`src/rtl/cnt_pkg.sv`:
```
// Shared types for the counter sequencer: FSM state encoding and command opcodes.
package cnt_pkg;

    typedef enum logic [1:0] {
        ST_IDLE  = 2'b00,
        ST_RUN   = 2'b01,
        ST_PAUSE = 2'b10,
        ST_DONE  = 2'b11
    } state_t;

    localparam logic [1:0] OP_NOP    = 2'b00;
    localparam logic [1:0] OP_START  = 2'b01;
    localparam logic [1:0] OP_TOGGLE = 2'b10;
    localparam logic [1:0] OP_STOP   = 2'b11;

endpackage

```
`src/rtl/cnt_core.sv`:
```
// W-bit up-counter: clr wins, otherwise increments when en and not hold.
// term flags cnt==limit so the controller can decide terminal handling.
module cnt_core #(
    parameter int W = 4
) (
    input  logic         clk,
    input  logic         rst,
    input  logic         clr,
    input  logic         en,
    input  logic         hold,
    input  logic [W-1:0] limit,
    output logic [W-1:0] cnt,
    output logic         term
);

    always_ff @(posedge clk or posedge rst) begin
        if (rst) begin
            cnt <= '0;
        end else if (clr) begin
            cnt <= '0;
        end else if (en && !hold) begin
            cnt <= cnt + W'(1);
        end
    end

    assign term = (cnt == limit);

endmodule

```
`src/rtl/cnt_seq_ctrl.sv`:
```
// Command-driven sequencer around cnt_core: start/pause/stop over valid/ready,
// one-shot or periodic terminal count with a registered one-cycle done pulse.
module cnt_seq_ctrl
    import cnt_pkg::*;
#(
    parameter int W = 4
) (
    input  logic         clk,
    input  logic         rst,
    input  logic         cmd_valid,
    output logic         cmd_ready,
    input  logic [1:0]   cmd_op,
    input  logic [W-1:0] cmd_limit,
    input  logic         cmd_mode,
    output logic [W-1:0] cnt,
    output logic         busy,
    output logic         paused,
    output logic         done
);

    state_t       state, state_n;
    logic [W-1:0] limit_q;
    logic         mode_q;
    logic         accept;
    logic         clr, en, hold, load, done_n;
    logic         term;

    cnt_core #(.W(W)) u_core (
        .clk   (clk),
        .rst   (rst),
        .clr   (clr),
        .en    (en),
        .hold  (hold),
        .limit (limit_q),
        .cnt   (cnt),
        .term  (term)
    );

    assign cmd_ready = (state != ST_DONE);
    assign busy      = (state == ST_RUN) || (state == ST_PAUSE);
    assign paused    = (state == ST_PAUSE);
    assign accept    = cmd_valid && cmd_ready;

    always_ff @(posedge clk or posedge rst) begin
        if (rst) begin
            state   <= ST_IDLE;
            limit_q <= '0;
            mode_q  <= 1'b0;
            done    <= 1'b0;
        end else begin
            state <= state_n;
            done  <= done_n;
            if (load) begin
                limit_q <= cmd_limit;
                mode_q  <= cmd_mode;
            end
        end
    end

    // An accepted command in RUN/PAUSE takes precedence over the count update.
    always_comb begin
        state_n = state;
        clr     = 1'b0;
        en      = 1'b0;
        hold    = 1'b0;
        load    = 1'b0;
        done_n  = 1'b0;
        unique case (state)
            ST_IDLE: begin
                if (accept && cmd_op == OP_START) begin
                    state_n = ST_RUN;
                    clr     = 1'b1;
                    load    = 1'b1;
                end
            end
            ST_RUN, ST_PAUSE: begin
                en = (state == ST_RUN);
                if (accept && cmd_op == OP_START) begin
                    state_n = ST_RUN;
                    clr     = 1'b1;
                    load    = 1'b1;
                end else if (accept && cmd_op == OP_STOP) begin
                    state_n = ST_IDLE;
                    clr     = 1'b1;
                end else if (accept && cmd_op == OP_TOGGLE) begin
                    state_n = (state == ST_RUN) ? ST_PAUSE : ST_RUN;
                    hold    = 1'b1;
                end else if (state == ST_RUN && term) begin
                    done_n = 1'b1;
                    if (mode_q) begin
                        clr = 1'b1;
                    end else begin
                        hold    = 1'b1;
                        state_n = ST_DONE;
                    end
                end
            end
            ST_DONE: begin
                state_n = ST_IDLE;
            end
            default: state_n = ST_IDLE;
        endcase
    end

endmodule

```
`config.mk`:
```
export PLATFORM = ihp-sg13g2
export DESIGN_NAME = cnt_seq_ctrl
export DESIGN_NICKNAME = d
export VERILOG_FILES = /design/src/rtl/cnt_pkg.sv /design/src/rtl/cnt_core.sv /design/src/rtl/cnt_seq_ctrl.sv
export SDC_FILE = /design/constraint.sdc
export NUM_CORES = 1
export LEC_CHECK = 0
export ABC_AREA = 1
export BUFFER_PORTS_ARGS = -buffer_cell sg13g2_buf_2
export CAP_MARGIN = 15
export CORE_AREA = 18 18 81 84
export CTS_BUF_LIST = sg13g2_buf_16
export DETAILED_ROUTE_END_ITERATION = 16
export DIE_AREA = 0 0 99 102
export HOLD_SLACK_MARGIN = 0.06
export PLACE_DENSITY = 0.5
export SYNTH_ARGS = -nofsm -noshare
export SYNTH_HDL_FRONTEND = slang
export SYNTH_SLANG_ARGS = --single-unit
```
`constraint.sdc`:
```
create_clock -name clk -period 1.1 [get_ports clk]
set_input_delay 0.22 -clock clk [delete_from_list [all_inputs] [get_ports clk]]
set_output_delay 0.22 -clock clk [all_outputs]
set_load 0.02 [all_outputs]
```
==> results.md, run 1 <==
* Status: completed
* Crit. End Element: flop
* CP Data Required Time at 1100 ps
* Comb power frac at 0.332
* Crit-path max cell delay at 200 ps
* Global-route wire length before repair at 3.72 mm
* Buffers added on ports at 17
* CP Depth at 9
* Synth top area cells: dfrbpq_1 (46%), nand3_1 (8.5%), mux2_1 (5.7%), nand2_1 (5.1%), nand2_2 (4.3%)
* Placed Area at 1480 sq um
* R2R Path Start: state[0]$_DFFE_PP0P_
* Cell area after layout at 1660 sq um
* H-Tree Depth at 1
* Cell taking the most area after synthesis: dfrbpq_1
* # setup viols final at 0
* Worst Path Arrival at 1000 ps
* Power Total at 2.07 mW
* Die footprint at 10100 sq um
* Number of global-route vias before repair at 646
* Gate Count Post-Synth at 83
* CP Capture Point: u_core.cnt[0]$_DFFE_PP0P_
* Worst-Margin Slew at 173 ps
* Switching power at 0.582 mW
* Switching Share at 0.282
* Diode count at 0
* Total grt overflow at 0
* Core Area at 4010 sq um
* Maxcap violations at 0
* LEAKAGE at 156 nW
* R2R cell count at 9
* Worst rel slew slack at 0.931
* CP cell instances: inv_4 -> nor2_2 -> nand2_2 -> nor2_2 -> nand4_1 -> nand2_1 -> nand2_2 -> nand3_1 -> nand2_1
* FP Rows at 17
* Syn avg cell area at 15.4 sq um
* Number of remaining DRC errors at 0
* Setup ws final at 106 ps
* P_int at 1.49 mW
* GR Util All Layers at 0.0339
* TritonCTS Buffers at 3
* Crit path max fanout at 8
* Layout Nets at 126
* RSZ-0062 raised after global routing: yes
* Horiz. Die Dim at 99 microns
* Slowest stage cell, crit path: dfrbpq_2
* Register area at 590 sq um
* Pin count of the biggest net entering global routing at 9
* Via count at 622
* Post-synth top flop: dfrbpq_1
* Final core utilization at 0.414
* Antenna Violating Nets Remaining at 0
* Yosys reg bits at 12
* Iter 0 DRT Violations at 9
* DR vias/cell at 5.46
* Share of cells above drive strength 1 at 0.325
* Post-synthesis net count at 93
* Total Wirelength at 2.24 mm
* Gpl congestion at 0.455
* Synth cell count leaders: dfrbpq_1 (12), nand3_1 (12), nand2_1 (9), inv_1 (8)
* Hold buffers post-CTS at 0
* Avg WL per Cell at 19.7 microns
* Layout Area Growth over Synthesis at 30.0%
* Tcrit/Tclk final at 0.904
* Top cell type's share of synthesized area at 0.461
* Kind of critical path: reg2reg
* Worst-path clk slew at 20 ps
* Filler cells at 261
* Sequential share of power at 0.414
* Sequential area share after synthesis at 0.461
* Reg-to-reg critical path endpoint: u_core.cnt[0]$_DFFE_PP0P_
* Root Buffer: buf_16
* Setup Skew at 0.627 ps
* Post-route minimum period at 994 ps
* Mapped Area at 1280 sq um
* Max-fanout violation count at 0
* Worst reg2reg setup slack at 110 ps
* Die height at 102 microns
* Setup crit start: state[0]$_DFFE_PP0P_
* Synth cell types at 19
* Initial Util at 0.318
* Max Freq at 1010 MHz
* Worst slack, placed at 68.2 ps
* Clk network pwr share at 0.254
* Multi-input logic area at 624 sq um
* CTS tree: done
* TNS Setup at 0 ps
* CP Launch Type: flop
* Max-slew violation total from the final report at 0
* I/O pin count at 18
* Fin. Hold Viols at 0
* Power Density at 1250 nW/um^2
* Synthesis Warnings at 1
* Skew-Pair Late Insertion Delay at 120 ps
* Tap Cells at 0
* Hold Path Class: in2reg
* Clock Path Buffers at 2
* Number of iterations in the first detailed-routing pass at 4
* Hpwl dp at 1.80 mm
* CTS Sinks at 12
* Worst path bufs/invs at 1
* Antenna violations before repair at 0
* CP top delay family: simple AND/OR/NAND/NOR gates
* Worst VDD drop at 3.78 mV
==> flip-flops by register name, summed over array words and instances (netlist names) <==
name and cells:
done 1, state 2, limit_q 4, mode_q 1, u_core.cnt 4
==> tightest hold or removal path, delay by kind of cell <==
family | cells | cell delay [ps]
AOI/OAI and AO/OA | 1 | 30
buffers and inverters | 1 | 50
and+or+nand+nor | 1 | 30
==> final cells by class <==
class	count	share of cell area
multi-input combinational	60	0.376
clock buffer	3	0.0821
inverter	10	0.0394
sequential	12	0.356
timing repair buffer	29	0.147
==> logic make-up after synthesis <==
family,count (synthesis),share of synthesized area
mux,4,0.0569
simple gates,42,0.297
xor+xnor,5,0.0569
flops,12,0.461
buf+inv,11,0.0626
compound gates,9,0.0654
==> power by group through the flow <==
| stage | Combinational, mW | Clock (mW) | Sequential [mW] |
|---|---|---|---|
| floorplan | 0.409 | 0 | 0.891 |
| global placement | 0.637 | 0 | 0.860 |
| detailed placement | 0.638 | 0 | 0.861 |
| CTS | 0.641 | 0.533 | 0.857 |
| global route | 0.775 | 0.551 | 0.874 |
| finish | 0.687 | 0.525 | 0.857 |
==> worst min path at each step <==
stage,startpoint,end,slack (ps),cells after the start
5_1_grt,cmd_limit[3],limit_q[3]$_DFFE_PP0P_,290,2
6_report,cmd_mode,mode_q$_DFFE_PP0P_,280,3
3_3_place_gp,mode_q$_DFFE_PP0P_,mode_q$_DFFE_PP0P_,310,2
3_5_place_dp,mode_q$_DFFE_PP0P_,mode_q$_DFFE_PP0P_,310,2
2_1_floorplan,mode_q$_DFFE_PP0P_,mode_q$_DFFE_PP0P_,280,2
4_1_cts,cmd_mode,mode_q$_DFFE_PP0P_,270,3
==> layer usage <==
layer / global-route usage / wire [microns] / up-vias
Metal1: - / - / 345
Metal2: 0.0879 / 1250 / 267
Metal5: 0 / 0 / -
Metal4: 0 / 34 / 0
Metal3: 0.0513 / 960 / 10
==> timing repair <==
action | in CTS | in global routing
endpoints found under the setup margin | 0 | 6
setup buffers | 0 | 4
gates resized for setup | 0 | 5
endpoints found under the hold margin | 0 | 0
==> metrics by stage <==
stage	std cells	hold slack (ps)
2_1_floorplan	83	280
3_3_place_gp	107	305
3_5_place_dp	107	310
4_1_cts	110	275
5_1_grt	114	285
6_report	114	277
==> cells in the final DEF (no fill, tap or decap) <==
master    netlist  routed
inv_4           2       2
a22oi_1         1       1
dfrbpq_1       12      11
a21oi_2         0       1
dfrbpq_2        0       1
nand2b_1        3       3
nand2_1         9       8
xnor2_1         3       3
nand2_2         5       6
nor2b_2         0       1
mux2_1          4       4
nand2b_2        1       1
nor2b_1         2       1
nor2_2          3       4
nand4_1         2       2
a21oi_1         5       4
xor2_1          2       2
buf_2           0      18
o21ai_1         3       3
buf_16          0       3
nand3_1        12      12
buf_1           0      11
inv_1           8       8
nor2_1          5       4
Power figures use the tool's default switching activity.
==> inputs of run 2 (changes only) <==
--- a/config.mk
+++ b/config.mk
@@ -13,7 +13,9 @@
 export DETAILED_ROUTE_END_ITERATION = 16
 export DIE_AREA = 0 0 99 102
 export HOLD_SLACK_MARGIN = 0.06
-export PLACE_DENSITY = 0.5
+export PLACE_DENSITY = 0.47
+export SKIP_CTS_REPAIR_TIMING = 1
 export SYNTH_ARGS = -nofsm -noshare
 export SYNTH_HDL_FRONTEND = slang
+export SYNTH_HIERARCHICAL = 1
 export SYNTH_SLANG_ARGS = --single-unit
==> run 2 against run 1 <==
  * The flow now finishes with violations (negative setup slack)
  * Total power shrank 0.44%
  * First-iteration DRC count grew 89%
  * Synthesized area shrank 6.7%
  * Cell count shrank 0.88%
  * Critical path type unchanged
  * Highest routed layer unchanged
==> results.md, run 2 <==
* Comb power frac at 0.323 (was 0.332)
* DR vias/cell at 4.99 (was 5.46)
* Global-route wire length before repair at 3.44 mm (was 3.72 mm)
* Number of global-route vias before repair at 586 (was 646)
* CP cell instances: xor2_1 -> nor4_2 -> nand3_1 -> nand2_1 -> nand2b_1 -> inv_2 -> inv_4 -> nand3_1 -> nor3_1 -> nor3_2 (was inv_4 -> nor2_2 -> nand2_2 -> nor2_2 -> nand4_1 -> nand2_1 -> nand2_2 -> nand3_1 -> nand2_1)
* Yosys reg bits at 12 (unchanged)
* Setup crit start: limit_q[0]$_DFFE_PP0P_ (was state[0]$_DFFE_PP0P_)
* Total Wirelength at 2.20 mm (was 2.24 mm)
* TNS Setup at -170 ps (was 0 ps)
* Power Density at 1220 nW/um^2 (was 1250 nW/um^2)
* CP Launch Type: flop (unchanged)
* Commonest non-fill, non-tap cells in the layout: buf_2 (19), buf_1 (18), inv_1 (8) (was buf_2 (18), nand3_1 (12), dfrbpq_1 (11), buf_1 (11))
* Kind of critical path: reg2reg (unchanged)
* Syn avg cell area at 16.5 sq um (was 15.4 sq um)
* R2R Path Start: limit_q[0]$_DFFE_PP0P_ (was state[0]$_DFFE_PP0P_)
* CTS Sinks at 12 (unchanged)
* Worst slack, placed at -66.3 ps (was 68.2 ps)
* Synthesis Warnings at 4 (was 1)
* Failing checks: negative setup slack
* Synth top area cells: dfrbpq_1 (49%), mux2_1 (6.1%), xor2_1 (6.1%), nor2_1 (4.3%), inv_1 (4.1%) (was dfrbpq_1 (46%), nand3_1 (8.5%), mux2_1 (5.7%), nand2_1 (5.1%), nand2_2 (4.3%))
* FP Rows at 17 (unchanged)
* Dominant cell by count in the synthesized netlist: dfrbpq_1
* Top Metal Used: Metal4 (unchanged)
* Worst VDD drop at 4.83 mV (was 3.78 mV)
* Switching Share at 0.262 (was 0.282)
* Gpl congestion at 0.473 (was 0.455)
* LEAKAGE at 154 nW (was 156 nW)
* Gate Count Post-Synth at 72 (was 83)
* Horiz. Die Dim at 99 microns (unchanged)
* Die height at 102 microns (unchanged)
* Cell taking the most area after synthesis: dfrbpq_1 (unchanged)
* TritonCTS Buffers at 3 (unchanged)
* Most common cell after layout, fill and taps aside: buf_2 (unchanged)
* Pin count of the biggest net entering global routing at 9 (unchanged)
* Post-route minimum period at 1160 ps (was 994 ps)
* Status: finished with violations (was completed)
* Placed Area at 1520 sq um (was 1480 sq um)
* Hold path depth at 3 (unchanged)
* Iter 0 DRT Violations at 17 (was 9)
* WL Metal3 at 883 microns (was 960 microns)
* Setup Skew at 0.586 ps (was 0.627 ps)
* Slowest stage cell, crit path: dfrbpq_2 (unchanged)
* GR Util All Layers at 0.0325 (was 0.0339)
* Post-synthesis net count at 82 (was 93)
* Clock Path Buffers at 2 (unchanged)
* Number of iterations in the first detailed-routing pass at 3 (was 4)
* RSZ-0062 raised after global routing: yes (unchanged)
* Die footprint at 10100 sq um (unchanged)
* Maxcap violations at 0 (unchanged)
* Worst Path Arrival at 1160 ps (was 1000 ps)
* Layout Nets at 124 (was 126)
* Crit path max fanout at 4 (was 8)
* Synth cell types at 19 (unchanged)
* CTS tree: done (unchanged)
* Metal4 wire len at 36 microns (was 34 microns)
* Worst path bufs/invs at 2 (was 1)
* Crit-path max cell delay at 190 ps (was 200 ps)
* CP Data Required Time at 1100 ps (about the same)
* Worst-Margin Slew at 220 ps (was 173 ps)
* Core Area at 4010 sq um (unchanged)
* Post-synth top flop: dfrbpq_1 (unchanged)
* Cell area after layout at 1690 sq um (was 1660 sq um)
* Max Freq at 860 MHz (was 1010 MHz)
* Fin. Hold Viols at 0 (unchanged)
* H-Tree Depth at 1 (unchanged)
* Initial Util at 0.297 (was 0.318)
* Tcrit/Tclk final at 1.06 (was 0.904)
* Hold Startpoint: cmd_mode (unchanged)
* Max-fanout violation count at 0 (unchanged)
* Critical path's most frequent cell: nand3_1
* Hpwl dp at 1.84 mm (was 1.80 mm)
* Largest registers: limit_q: 4 flops, u_core/cnt: 4 flops, state: 2 flops (was limit_q: 4 flops, u_core.cnt: 4 flops, state: 2 flops)
* Root Buffer: buf_16 (unchanged)
* Max-slew violation total from the final report at 0 (unchanged)
* Antenna Violating Nets Remaining at 0 (unchanged)
* Antenna violations before repair at 0 (unchanged)
* Number of remaining DRC errors at 0 (unchanged)
* I/O pin count at 18 (unchanged)
* Avg WL per Cell at 19.4 microns (was 19.7 microns)
* Filler cells at 263 (was 261)
* CP Depth at 10 (was 9)
* Tap Cells at 0 (unchanged)
* Hold Path Class: in2reg (unchanged)
* Worst rel slew slack at 0.912 (was 0.931)
* P_int at 1.52 mW (was 1.49 mW)
* Diode count at 0 (unchanged)
* Buffers added on ports at 17 (unchanged)
* Crit. End Element: flop (unchanged)
* CP top delay family: simple AND/OR/NAND/NOR gates (unchanged)
* Worst-path clk slew at 20 ps (about the same)
* Clk network pwr share at 0.257 (was 0.254)
* Sequential area share after synthesis at 0.494 (was 0.461)
* # setup viols final at 4 (was 0)
* Top cell type's share of synthesized area at 0.494 (was 0.461)
* Setup ws final at -62.5 ps (was 106 ps)
* Share of cells above drive strength 1 at 0.416 (was 0.325)
* Layout Area Growth over Synthesis at 41.6% (was 30.0%)
* Sequential share of power at 0.421 (was 0.414)
* Synth cell count leaders: dfrbpq_1 (12), inv_1 (9), nor2_1 (7) (was dfrbpq_1 (12), nand3_1 (12), nand2_1 (9), inv_1 (8))
* Final core utilization at 0.420 (was 0.414)
* Switching power at 0.540 mW (was 0.582 mW)
* Mapped Area at 1190 sq um (was 1280 sq um)
* R2R cell count at 10 (was 9)
* Total grt overflow at 0 (unchanged)
* Skew-Pair Late Insertion Delay at 120 ps (about the same)
* Metal2 Routed Length at 1.28 mm (was 1.25 mm)
* Via count at 564 (was 622)
[run 2: final timing paths]
kind	end	slack (ps)
max	u_core/cnt[3]$_DFFE_PP0P_	-60
min	mode_q$_DFFE_PP0P_	260
max reg2reg	u_core/cnt[3]$_DFFE_PP0P_	-60
min reg2reg	mode_q$_DFFE_PP0P_	320
max in group asynchronous	limit_q[0]$_DFFE_PP0P_	590
min in group asynchronous	u_core/cnt[1]$_DFFE_PP0P_	390
[run 2: cell families (layout without fill, tap and decap cells)]
| kind of cell | Yosys count | count (layout) | synth area share |
|---|---|---|---|
| compound gates | 4 | 4 | 0.0305 |
| xor+xnor | 5 | 5 | 0.0610 |
| buf+inv | 10 | 51 | 0.0503 |
| flops | 12 | 12 | 0.494 |
| mux | 4 | 4 | 0.0610 |
| simple gates | 37 | 37 | 0.303 |
[run 2: tightest hold or removal path: cells and delay by family]
family | cells | cell delay, ps
simple gates | 1 | 40
compound gates | 1 | 40
buf+inv | 1 | 60
[run 2: layout make-up]
type / instances / area [sq um] / area share
Clock inverter: 1 / 5.44 / 0.00323
Inverter: 10 / 63.5 / 0.0377
Clock buffer: 3 / 136 / 0.0807
Sequential cell: 12 / 599 / 0.355
Multi-Input combinational cell: 50 / 579 / 0.343
Timing Repair Buffer: 37 / 303 / 0.180
[run 2: layer usage]
layer | global-route usage | vias up
Metal1 | - | 326
Metal2 | 0.0846 | 236
Metal3 | 0.0491 | 2
Metal4 | 0 | 0
Metal5 | 0 | -
[run 2: through the flow]
stage | hold slack [ps] | cells | power [mW]
after floorplan | 290 | 72 | 1.26
after global placement | 313 | 109 | 1.51
after detailed placement | 316 | 109 | 1.51
after CTS | 259 | 113 | 2.04
after global routing | 270 | 113 | 2.16
final | 264 | 113 | 2.06
[run 2: power by group through the flow]
stage	combinational, mW	sequential, mW	clock, mW
CTS	0.639	0.864	0.535
detailed placement	0.639	0.867	0
global route	0.730	0.878	0.551
floorplan	0.355	0.910	0
global placement	0.639	0.867	0
finish	0.664	0.866	0.529
